### config.mk
export PLATFORM = ihp-sg13g2
export DESIGN_NAME = led_change_uart_flat
export DESIGN_NICKNAME = d
export VERILOG_FILES = /design/src/rtl/led_change_uart_if.sv /design/src/rtl/led_change_uart.sv /design/src/flat_wrapper.sv
export SDC_FILE = /design/constraint.sdc
export NUM_CORES = 1
export LEC_CHECK = 0
export ABC_CLOCK_PERIOD_IN_PS = 3000
export BUFFER_PORTS_ARGS = -buffer_cell sg13g2_buf_2
export CORE_MARGIN = 17
export CORE_UTILIZATION = 60
export DETAILED_ROUTE_END_ITERATION = 6
export PLACE_DENSITY = 0.82
export SETUP_SLACK_MARGIN = 0.02
export SLEW_MARGIN = 0
export SYNTH_ARGS = -nofsm -noshare
export SYNTH_HDL_FRONTEND = slang
export SYNTH_SLANG_ARGS = --single-unit
### constraint.sdc
create_clock -name clock0 -period 3 [get_ports clock0]
set_clock_uncertainty 0.15 [all_clocks]
set_input_delay 0.45 -clock clock0 [delete_from_list [all_inputs] [get_ports clock0]]
set_output_delay 0.45 -clock clock0 [all_outputs]
set_load 0.03 [all_outputs]
### src/rtl/led_change_uart_if.sv
// Bundle between the LED source and the change reporter: LED bus in, UART line and status out.
interface led_change_uart_if #(
  parameter int FIFO_AW = 2
);
  logic [7:0]       leds;
  logic             clear_overflow;
  logic             tx;
  logic             busy;
  logic             overflow;
  logic [FIFO_AW:0] fifo_count;

  modport master (
    output leds, clear_overflow,
    input  tx, busy, overflow, fifo_count
  );

  modport slave (
    input  leds, clear_overflow,
    output tx, busy, overflow, fifo_count
  );
endinterface

### src/rtl/led_change_uart.sv
// Queues every change of the LED bus and sends it as two hex chars + LF over 8N1 UART; start bit the edge after the push.
// No backpressure: a change arriving with the FIFO full and no pop is dropped and latches the sticky overflow flag.
module led_change_uart #(
  parameter int CLKS_PER_BIT = 4,
  parameter int FIFO_AW      = 2
) (
  input  logic            clock0,
  input  logic            reset,
  led_change_uart_if.slave bus
);
  localparam int DEPTH = 1 << FIFO_AW;
  localparam int CNT_W = (CLKS_PER_BIT > 1) ? $clog2(CLKS_PER_BIT) : 1;
  localparam logic [CNT_W-1:0]   CNT_LAST  = CNT_W'(CLKS_PER_BIT - 1);
  localparam logic [FIFO_AW:0]   COUNT_MAX = (FIFO_AW + 1)'(DEPTH);
  localparam logic [FIFO_AW:0]   COUNT_ONE = (FIFO_AW + 1)'(1);

  typedef enum logic [1:0] {IDLE, START, DATA, STOP} state_t;

  state_t             state;
  logic [7:0]         mem [DEPTH];
  logic [FIFO_AW-1:0] wr_ptr;
  logic [FIFO_AW-1:0] rd_ptr;
  logic [FIFO_AW:0]   count;
  logic [7:0]         last;
  logic [7:0]         hold;
  logic [1:0]         char_idx;
  logic [2:0]         bit_idx;
  logic [CNT_W-1:0]   baud;
  logic               tx_q;
  logic               busy_q;
  logic               ovf_q;

  logic               change;
  logic               full;
  logic               pop;
  logic               push;
  logic               drop;
  logic [7:0]         ch;

  function automatic logic [7:0] hex_char(input logic [3:0] n);
    return (n <= 4'd9) ? (8'h30 + {4'h0, n}) : (8'h37 + {4'h0, n});
  endfunction

  // A full FIFO still accepts a change on the edge the transmitter pops.
  always_comb begin
    change = (bus.leds != last);
    full   = (count == COUNT_MAX);
    pop    = (state == IDLE) && (count != '0);
    push   = change && (!full || pop);
    drop   = change && full && !pop;
  end

  always_comb begin
    ch = 8'h0A;
    case (char_idx)
      2'd0:    ch = hex_char(hold[7:4]);
      2'd1:    ch = hex_char(hold[3:0]);
      default: ch = 8'h0A;
    endcase
  end

  always_ff @(posedge clock0) begin
    if (reset && push) begin
      mem[wr_ptr] <= bus.leds;
    end
  end

  always_ff @(posedge clock0) begin
    if (!reset) begin
      wr_ptr   <= '0;
      rd_ptr   <= '0;
      count    <= '0;
      last     <= 8'h00;
      ovf_q    <= 1'b0;
      state    <= IDLE;
      hold     <= 8'h00;
      char_idx <= 2'd0;
      bit_idx  <= 3'd0;
      baud     <= '0;
      tx_q     <= 1'b1;
      busy_q   <= 1'b0;
    end else begin
      last <= bus.leds;

      if (push) wr_ptr <= wr_ptr + 1'b1;
      if (pop)  rd_ptr <= rd_ptr + 1'b1;
      case ({push, pop})
        2'b10:   count <= count + COUNT_ONE;
        2'b01:   count <= count - COUNT_ONE;
        default: count <= count;
      endcase

      if (drop)                    ovf_q <= 1'b1;
      else if (bus.clear_overflow) ovf_q <= 1'b0;

      case (state)
        IDLE: begin
          if (pop) begin
            hold     <= mem[rd_ptr];
            char_idx <= 2'd0;
            baud     <= '0;
            tx_q     <= 1'b0;
            busy_q   <= 1'b1;
            state    <= START;
          end
        end
        START: begin
          if (baud == CNT_LAST) begin
            baud    <= '0;
            bit_idx <= 3'd0;
            tx_q    <= ch[0];
            state   <= DATA;
          end else begin
            baud <= baud + 1'b1;
          end
        end
        DATA: begin
          if (baud == CNT_LAST) begin
            baud <= '0;
            if (bit_idx == 3'd7) begin
              tx_q  <= 1'b1;
              state <= STOP;
            end else begin
              bit_idx <= bit_idx + 3'd1;
              tx_q    <= ch[bit_idx + 3'd1];
            end
          end else begin
            baud <= baud + 1'b1;
          end
        end
        STOP: begin
          if (baud == CNT_LAST) begin
            baud <= '0;
            if (char_idx < 2'd2) begin
              char_idx <= char_idx + 2'd1;
              tx_q     <= 1'b0;
              state    <= START;
            end else begin
              busy_q <= 1'b0;
              state  <= IDLE;
            end
          end else begin
            baud <= baud + 1'b1;
          end
        end
        default: state <= IDLE;
      endcase
    end
  end

  assign bus.tx         = tx_q;
  assign bus.busy       = busy_q;
  assign bus.overflow   = ovf_q;
  assign bus.fifo_count = count;
endmodule

### src/flat_wrapper.sv
// flat-port wrapper written by rule: the top's interface ports become plain ports
module led_change_uart_flat 
#(
  parameter int CLKS_PER_BIT = 4,
  parameter int FIFO_AW      = 2
)
  (clock0, reset, bus_leds, bus_clear_overflow, bus_tx, bus_busy, bus_overflow, bus_fifo_count);
  led_change_uart_if #(.FIFO_AW(FIFO_AW)) bus_i ();
  input  logic clock0;
  input  logic reset;
  input wire logic [$bits(bus_i.leds)-1:0] bus_leds;
  input wire logic [$bits(bus_i.clear_overflow)-1:0] bus_clear_overflow;
  output wire logic [$bits(bus_i.tx)-1:0] bus_tx;
  output wire logic [$bits(bus_i.busy)-1:0] bus_busy;
  output wire logic [$bits(bus_i.overflow)-1:0] bus_overflow;
  output wire logic [$bits(bus_i.fifo_count)-1:0] bus_fifo_count;
  assign bus_i.leds = bus_leds;
  assign bus_i.clear_overflow = bus_clear_overflow;
  assign bus_tx = bus_i.tx;
  assign bus_busy = bus_i.busy;
  assign bus_overflow = bus_i.overflow;
  assign bus_fifo_count = bus_i.fifo_count;
  led_change_uart #(.CLKS_PER_BIT(CLKS_PER_BIT), .FIFO_AW(FIFO_AW)) u_core (.clock0(clock0), .reset(reset), .bus(bus_i));
endmodule
==> summary.txt, run 1 <==
Drt
  – Via Count: 2419
  – First DRT Iteration DRCs: 217
  – # DRC: 0
  – Avg Vias per Cell: 5.75
  – Wire length per cell: 22.5 um
  – Detailed Route WL: 9.45 mm
  – Post-route ant nets: 0
  – DR pass1 iterations: 4

Final layout
  – Layout Area Growth over Synthesis: 15.9%
  – Post-layout nets: 421
  – Share of layout cells above drive strength 1: 0.0998
  – ANT cells: 0
  – Fin util: 0.726

Status
  – Failing checks: fanout limit
  – Run status: finished with violations

Synth
  – Post-synth top area share: 0.527
  – Synth Instances: 311
  – Mapped Area: 6230 um^2
  – Syn avg cell area: 20.0 um^2
  – Synth warn: 1
  – Synth area leader: dfrbpq_1
  – Sequential fraction of the synthesis area: 0.527
  – Post-synthesis sequential element count: 67
  – Top FF cell, synth: dfrbpq_1
  – Dominant cell by count in the synthesized netlist: dfrbpq_1
  – Post-synth top cells: 67 x dfrbpq_1, 32 x mux2_1, 25 x nor2_1
  – Unique masters post-synth: 34
  – Main area contributors after synthesis: dfrbpq_1 53%, mux2_1 9.3%, mux4_1 4.9%

STA
  – Setup TNS: 0 ns
  – Pins over their fanout limit: 1
  – Final period util: 0.570
  – Unrepaired setup endpoints after global routing: no
  – Final setup fails: 0
  – Crit path time final: 1.71 ns
  – Max Slew Vio Count: 0
  – Achievable frequency: 0.585 GHz
  – Worst Tran Pin Value: 0.588 ns
  – Hold Violations, Final: 0
  – Worst rel slew slack: 0.765

Hold path
  – Type of the worst min-delay path: in -> reg

Run
  – Maxcap violations: 0

Global route
  – Grt ovf: 0
  – Largest net degree at the start of global routing: 17
  – Vias in the first global route: 2449
  – Initial antenna violation count: 0
  – All-layer global routing usage: 0.0765
  – Global-route wire length before repair: 15.5 mm

Die
  – FP Rows: 26
  – Die area: 18500 um^2
  – Starting Density: 0.626
  – Die H: 136 um
  – Well-Tap Cells: 0
  – Die width: 136 um
  – CORE AREA: 9950 um^2
  – I/O pin count: 17

CTS
  – Reg clk slew, reported paths: 0.03 ns
  – H-tree Lvls: 4
  – CTS buffer count: 17
  – # Post-CTS Setup Buffers: 0
  – # resized after CTS: 0
  – Clock Root Buffer: buf_4
  – Clock Tree Buf Depth: 2
  – Later-pin clock latency in the skew report: 0.33 ns
  – CTS tree: built
  – Clock sink total: 67
  – Hold-fix buffers, CTS: 0

Critical path
  – Crit path DAT: 1.77 ns
  – Crit-path max FO: 8
  – CP startpoint kind: input pin
  – Critical path endpoint category: flip-flop
  – CP required: 3.06 ns
  – CP Class: in -> reg

Placement
  – Final GP Congestion: 0.465
  – DP HPWL: 6.94 mm
  – IO Port Bufs: 16

Power
  – PD cells: 383 nW/um^2
  – PnR Total Power: 2.77 mW
  – Worst IR drop on VDD: 0.00293 V
  – Leak: 210 nW
==> registers in the layout (all words and copies together), names as in the netlist <==
register,cells
u_core.baud,2
u_core.bit_idx,3
u_core.bus.busy,1
u_core.bus.fifo_count,3
u_core.bus.overflow,1
u_core.bus.tx,1
u_core.char_idx,2
u_core.hold,8
u_core.last,8
u_core.mem,32
u_core.rd_ptr,2
u_core.state,2
u_core.wr_ptr,2
==> through the flow <==
step,hold WS [ns],cell area (um^2),worst slack (ns),std cells
after floorplan,0.145,6710,1.44,377
after global placement,0.151,6760,0.981,391
after detailed placement,0.161,6760,0.983,391
after CTS,0.152,7220,1.32,421
after global routing,0.144,7220,1.18,421
final,0.157,7220,1.29,421
==> critical path, cell delays in order <==
cell and delay [ns]:
buf_2 0.09, xor2_1 0.14, nor4_2 0.09, nand2_2 0.08
nand3_1 0.14, nand3b_1 0.53, mux2_1 0.25
==> logic make-up after synthesis <==
family | after synthesis | synth area share
compound gates | 50 | 0.0774
xor+xnor | 18 | 0.0419
buf+inv | 27 | 0.0419
flops | 67 | 0.527
mux | 46 | 0.161
other cells | 1 | 0.00116
simple gates | 102 | 0.150
==> layout make-up <==
type | instances | area, um^2
Clock buffer | 17 | 392
Tie cell | 67 | 486
Clock inverter | 13 | 70.8
Inverter | 9 | 49.0
Timing Repair Buffer | 32 | 261
Fill cell | 455 | 2730
Multi-Input combinational cell | 216 | 2680
Sequential cell | 67 | 3280
==> report_power, final <==
part           internal (mW)  switching, mW  total [mW]
combinational          0.266          0.250       0.516
sequential              1.49         0.0902        1.58
clock                  0.414          0.252       0.667
total                   2.17          0.593        2.77
==> worst paths after layout <==
path                                                from                to  slack (ns)  cells past startpoint
worst max-delay path                         bus_leds[3]  u_core.mem[2][0]        1.29                      7
worst min-delay path                         bus_leds[2]    u_core.last[2]        0.16                      2
worst max register to register  u_core.bus.fifo_count[2]  u_core.mem[2][0]        1.30                      6
worst min register to register          u_core.mem[2][1]  u_core.mem[2][1]        0.17                      1
==> cells in the final DEF (no fill, tap or decap), drive strengths merged, types with 4 or more instances in the layout <==
cell	n
nand3	6
nor2b	7
nor2	25
a21oi	21
and2	10
nand2b	7
mux2	38
tiehi	67
xnor2	6
dfrbpq	67
mux4	8
nand3b	4
nand2	19
nor3	7
xor2	12
inv	22
buf	49
o21ai	21
==> per-layer routing <==
layer	GRT usage	vias to the layer above	wire length (um)
Metal5	0	-	0
Metal1	-	1294	-
Metal4	0	0	163
Metal3	0.108	38	3740
Metal2	0.210	1087	5550
No activity file was read; power rests on OpenSTA's default activity.
==> run 2, diff against run 1 <==
ABC_CLOCK_PERIOD_IN_PS = 1400   (was 3000)
CORE_UTILIZATION = 54   (was 60)
PLACE_DENSITY = 0.78   (was 0.82)
clock period = 1.4 ns   (was 3 ns; I/O delays follow)
==> summary.txt, run 2 (synthesized netlist as in run 1, its figures left out) <==
Drt
  – Detailed Route WL: 9.36 mm (-0.98%)
  – Avg Vias per Cell: 5.50 (-4.3%)
  – WL Metal2: 5.21 mm (-6.1%)
  – Metal4 wire length: 175 um (+7.4%)
  – Metal3 wire len: 3.97 mm (+6.3%)
  – Wire length per cell: 20.8 um (-7.6%)
  – DR pass1 iterations: 4 (unchanged)
  – # DRC: 0 (unchanged)
  – First DRT Iteration DRCs: 131 (-40%)
  – Post-route ant nets: 0 (unchanged)
  – Via Count: 2479 (+2.5%)

Placement
  – IO Port Bufs: 16 (unchanged)
  – DP HPWL: 7.16 mm (+3.2%)
  – Final GP Congestion: 0.466 (+0.37%)

Hold path
  – Hold Path Origin: bus_leds[3]
  – Hold Path Cell Cnt: 3 (+1)
  – Hold Path End: u_core.last[3]
  – Type of the worst min-delay path: in -> reg

Power
  – Combinational Power Share: 0.189 (+0.002)
  – Leak: 256 nW (+22%)
  – PD cells: 792 nW/um^2 (+110%)
  – Worst IR drop on VDD: 0.00574 V (+96%)
  – Sw Share: 0.213 (-0.00177)
  – PnR Total Power: 5.98 mW (+120%)
  – Reg power frac: 0.571 (about the same)
  – Clk pwr share: 0.239 (-0.002)
  – Internal Power: 4.71 mW (+120%)
  – Sw power: 1.27 mW (+110%)

Final layout
  – Biggest register: u_core.mem
  – Share of layout cells above drive strength 1: 0.118 (+0.0178)
  – Fin util: 0.691 (-0.0344)
  – Largest regs: u_core.mem x32, u_core.hold x8, u_core.last x8
  – Most common cell after layout, fill and taps aside: tiehi
  – Max FFs per register: 32 (unchanged)
  – Most frequent cells in the layout: 67 x tiehi, 66 x dfrbpq_1, 38 x buf_1
  – Layout Area Growth over Synthesis: 21.2%
  – Filler Cell Count: 505 (+11%)
  – Post-layout nets: 451 (+7.1%)
  – ANT cells: 0 (unchanged)

Status
  – Failing checks: fanout limit
  – Run status: finished with violations

STA
  – Final period util: 0.945
  – Setup TNS: 0 ns (unchanged)
  – Worst rel slew slack: 0.909 (+0.144)
  – Achievable frequency: 0.756 GHz
  – Crit path time final: 1.32 ns
  – Hold Violations, Final: 0 (unchanged)
  – Max Slew Vio Count: 0 (unchanged)
  – Pins over their fanout limit: 1 (unchanged)
  – Final setup fails: 0 (unchanged)
  – Worst Tran Pin Value: 0.227 ns (-0.361 ns)
  – Unrepaired setup endpoints after global routing: yes

CTS
  – CTS buffer count: 17 (unchanged)
  – Clock sink total: 67 (unchanged)
  – Clock Tree Buf Depth: 2 (unchanged)
  – Later-pin clock latency in the skew report: 0.33 ns (about the same)
  – Clock Root Buffer: buf_4
  – CTS tree: built
  – Reg clk slew, reported paths: 0.03 ns (about the same)
  – H-tree Lvls: 4 (unchanged)

Die
  – Well-Tap Cells: 0 (unchanged)
  – CORE AREA: 10900 um^2 (+9.8%)
  – Die area: 20000 um^2 (+8.3%)
  – Die width: 141 um (+4.1%)
  – Starting Density: 0.571 (-0.0556)
  – FP Rows: 27 (+3.8%)
  – I/O pin count: 17 (unchanged)
  – Die H: 141 um (+4.1%)

Critical path
  – R2R Setup Slk: 0.08 ns (-1.22 ns)
  – Critical path endpoint category: flip-flop
  – CP Class: reg -> reg
  – CP startpoint kind: flip-flop
  – Crit-path max FO: 8 (unchanged)
  – Worst R2R Path Depth: 7 (+1)
  – Worst reg2reg path endpoint: u_core.mem[1][3]
  – CP required: 1.46 ns (-1.60 ns)
  – R2R Path Start: u_core.last[2]
  – Crit path DAT: 1.38 ns (-0.39 ns)

Global route
  – Global-route wire length before repair: 15.4 mm (-0.60%)
  – Largest net degree at the start of global routing: 17 (unchanged)
  – Grt ovf: 0 (unchanged)
  – Vias in the first global route: 2580 (+5.3%)
  – Initial antenna violation count: 0 (unchanged)
  – All-layer global routing usage: 0.0688 (-0.00768)

Run
  – Maxcap violations: 0 (unchanged)
run 2: changes by cell type in the layout (fill, tap and decap cells not counted), moves of 2 or more:
cell	before	now
dlygate4sd3_1	0	2
nand2b_1	7	5
nand2b_2	0	2
buf_1	16	38
buf_8	16	20
buf_2	16	18
run 2: power by group through the flow:
stage,sequential [mW],combinational [mW],clock [mW]
floorplan,3.39,0.863,0
CTS,3.42,1.12,1.45
detailed placement,3.45,1.11,0
global placement,3.43,1.08,0
finish,3.42,1.13,1.43
global route,3.46,1.25,1.53
run 2: how the worst max path moves through the flow:
| stage | startpoint | endpoint | slack [ns] | depth (start not counted) |
|---|---|---|---|---|
| floorplan | u_core.bus.fifo_count[0] | u_core.mem[3][0] | 0.02 | 7 |
| global placement | bus_leds[3] | u_core.mem[3][0] | -0.03 | 8 |
| detailed placement | bus_leds[0] | u_core.mem[1][3] | -0.05 | 8 |
| CTS | u_core.state[1] | u_core.bus.fifo_count[0] | 0.05 | 7 |
| global route | u_core.last[2] | u_core.mem[1][3] | 0.009 | 7 |
| finish | u_core.last[2] | u_core.mem[1][3] | 0.08 | 7 |
run 2: area by class of cell:
class                   instances  area, um^2  share of cell area
tie cells                      67         486              0.0644
repair buffers                 62         566              0.0750
multi-input cells             216        2700               0.358
clock buffers                  17         392              0.0519
flip-flops and latches         67        3280               0.435
inverters                       9        49.0             0.00649
clock inverters                13        70.8             0.00937
run 2: routing by layer:
layer | track usage | part of all wire | vias up
Metal4 | 0.00185 | 0.019 | 0
Metal5 | 0 | 0 | -
Metal3 | 0.107 | 0.42 | 26
Metal2 | 0.174 | 0.56 | 1096
Metal1 | - | - | 1357
run 2: critical path: stages, from the launching register on:
cell,delay (ns)
dfrbpq_1,0.17
xor2_1,0.10
nor4_2,0.23
nand2_2,0.08
nand3_1,0.08
or3_1,0.11
buf_8,0.09
mux2_2,0.18
run 2: through the flow:
step                      setup WS, ns  area (um^2)  cells  hold WS (ns)
after detailed placement       -0.0499         7000    415         0.162
after CTS                       0.0531         7500    447        0.0140
after floorplan                 0.0234         6710    377         0.145
after global routing           0.00920         7550    451       0.00679
final                           0.0765         7550    451        0.0226
after global placement         -0.0346         7000    415         0.154
run 2: what timing repair did:
| action | CTS | global route |
|---|---|---|
| resized for setup | 0 | 5 |
| endpoints found under the setup margin | 0 | 34 |
| setup buffers | 0 | 4 |
| hold buffers | 2 | 0 |
| endpoints found under the hold margin | 3 | 0 |
==> run 3, diff against run 2 <==
--- a/constraint.sdc
+++ b/constraint.sdc
@@ -4,2 +4,2 @@
 set_output_delay 0.21 -clock clock0 [all_outputs]
-set_load 0.03 [all_outputs]
+set_load 0.1 [all_outputs]
==> summary.txt, run 3 (synthesized netlist as in run 1, its figures left out) <==
Placement
  – Place WS: -0.0684 ns (-0.0186 ns)
  – DP HPWL: 7.21 mm (+0.69%)
  – IO Port Bufs: 16 (unchanged)
  – Final GP Congestion: 0.476 (+2.2%)

Critical path
  – Crit path largest cell delay: 0.23 ns (about the same)
  – CP startpoint kind: flip-flop
  – CP required: 1.47 ns (about the same)
  – R2R Setup Slk: 0.06 ns (-0.02 ns)
  – Crit path DAT: 1.41 ns (+0.03 ns)
  – Cell family with most CP delay: simple AND/OR/NAND/NOR gates
  – Critical path endpoint category: flip-flop
  – Critical path buffer and inverter count: 1 (unchanged)
  – Crit-path cells: xor2_1, nor4_2, nand2_2, nand3_1, or3_1, buf_8, mux2_2
  – CP Class: reg -> reg
  – Crit-path max FO: 7 (-1)
  – Slowest-stage cell, CP: nor4_2

STA
  – Pins over their fanout limit: 1 (unchanged)
  – Worst rel slew slack: 0.908 (-0.00157)
  – Crit path time final: 1.34 ns (+0.0159 ns)
  – Final setup fails: 0 (unchanged)
  – Unrepaired setup endpoints after global routing: yes
  – Final period util: 0.957 (+0.0114)
  – Achievable frequency: 0.747 GHz (-1.2%)
  – Worst Tran Pin Value: 0.231 ns (+0.00394 ns)
  – Hold Violations, Final: 0 (unchanged)
  – Max Slew Vio Count: 0 (unchanged)
  – Post-route setup slack: 0.0605 ns (-0.0159 ns)

Drt
  – Via Count: 2538 (+2.4%)
  – First DRT Iteration DRCs: 175 (+34%)
  – Post-route ant nets: 0 (unchanged)
  – WL Metal2: 5.46 mm (+4.7%)
  – Avg Vias per Cell: 5.63 (+2.4%)
  – Wire length per cell: 21.4 um (+3.0%)
  – DR pass1 iterations: 4 (unchanged)
  – # DRC: 0 (unchanged)
  – Metal3 wire len: 3.94 mm (-0.86%)
  – Metal4 wire length: 247 um (+41%)
  – Detailed Route WL: 9.64 mm (+3.0%)

Global route
  – Initial antenna violation count: 0 (unchanged)
  – All-layer global routing usage: 0.0709 (+0.00208)
  – Largest net degree at the start of global routing: 17 (unchanged)
  – Vias in the first global route: 2599 (+0.74%)
  – Global-route wire length before repair: 15.8 mm (+2.0%)
  – Grt ovf: 0 (unchanged)

Final layout
  – Most common cell after layout, fill and taps aside: tiehi
  – Fin util: 0.693 (+0.00150)
  – Post-layout nets: 451 (unchanged)
  – Largest regs: u_core.mem x32, u_core.hold x8, u_core.last x8
  – Share of layout cells above drive strength 1: 0.122 (+0.00443)
  – Biggest register: u_core.mem
  – Filler Cell Count: 499 (-1.2%)
  – Layout Area Growth over Synthesis: 21.4%
  – Max FFs per register: 32 (unchanged)
  – Most frequent cells in the layout: 67 x tiehi, 64 x dfrbpq_1, 34 x buf_1
  – ANT cells: 0 (unchanged)

CTS
  – CTS tree: built
  – CTS buffer count: 17 (unchanged)
  – Later-pin clock latency in the skew report: 0.34 ns (about the same)
  – H-tree Lvls: 4 (unchanged)
  – Clock Root Buffer: buf_4
  – Clock Tree Buf Depth: 2 (unchanged)
  – Clock sink total: 67 (unchanged)
  – Reg clk slew, reported paths: 0.03 ns (about the same)

Die
  – Die H: 141 um (unchanged)
  – FP Rows: 27 (unchanged)
  – Starting Density: 0.571 (unchanged)
  – Die area: 20000 um^2 (unchanged)
  – CORE AREA: 10900 um^2 (unchanged)
  – Die width: 141 um (unchanged)
  – Well-Tap Cells: 0 (unchanged)
  – I/O pin count: 17 (unchanged)

Power
  – Combinational Power Share: 0.202 (+0.013)
  – Internal Power: 4.71 mW (about the same)
  – Worst IR drop on VDD: 0.00984 V (+71%)
  – Reg power frac: 0.560 (-0.011)
  – PD cells: 807 nW/um^2 (+1.9%)
  – Leak: 257 nW (+0.50%)
  – Sw Share: 0.228 (+0.0159)
  – Clk pwr share: 0.238 (about the same)
  – Sw power: 1.39 mW (+9.8%)

Hold path
  – Type of the worst min-delay path: in -> reg

Run
  – Maxcap violations: 0 (unchanged)

Status
  – Run status: finished with violations
  – Failing checks: fanout limit
==> run 3: cell count changes in the layout (fill, tap and decap cells not counted), sizes merged <==
cell         before  now
dlygate4sd3       2    3
buf              77   76
==> run 3: worst min-delay path, delay by kind of cell <==
family,cells,cell delay [ns]
AND/OR/NAND/NOR,1,0.09
buffers and inverters,2,0.17
==> run 3: final cells by class <==
type	instances	area [um^2]	share of cell area
Multi-Input combinational cell	216	2690	0.355
Inverter	9	49.0	0.00647
Clock inverter	13	70.8	0.00935
Clock buffer	17	392	0.0518
Timing Repair Buffer	62	595	0.0786
Sequential cell	67	3290	0.434
Tie cell	67	486	0.0643
==> run 3: metal layers <==
metal   track usage  vias up  part of all wire
Metal5            0        -                 0
Metal4            0        0             0.026
Metal3        0.103       61              0.41
Metal2        0.191     1119              0.57
Metal1            -     1358                 -
==> run 3: path summary, 6_finish.rpt <==
kind / endpoint / cells after the start / startpoint
max: u_core.mem[3][3] / 7 / u_core.last[3]
min: u_core.last[4] / 3 / bus_leds[4]
max reg2reg: u_core.mem[3][3] / 7 / u_core.last[3]
min reg2reg: u_core.bus.busy / 2 / u_core.bus.busy
==> run 3: power groups by stage <==
stage	Sequential, mW	Clock (mW)	Combinational, mW
4_1_cts	3.42	1.47	1.23
3_5_place_dp	3.45	0	1.22
5_1_grt	3.46	1.55	1.35
6_report	3.42	1.45	1.23
2_1_floorplan	3.50	0	0.870
3_3_place_gp	3.43	0	1.19
==> run 3: timing repair <==
item                       in CTS  in global routing
gates resized for setup         0                  2
hold buffers                    3                  0
hold endpoints to repair        4                  0
setup endpoints to repair       0                 35
setup buffers                   0                  1
==> run 3: through the flow <==
stage | power, mW | cells | setup TNS (ns) | cell area, um^2 | hold WS, ns
finish | 6.11 | 451 | 0 | 7570 | 0.0121
detailed placement | 4.67 | 417 | -1.52 | 7040 | 0.163
global placement | 4.62 | 417 | -0.608 | 7040 | 0.150
global route | 6.36 | 451 | -0.0410 | 7570 | 0.00293
CTS | 6.12 | 450 | 0 | 7550 | 0.00383
floorplan | 4.37 | 377 | -0.183 | 6730 | 0.145
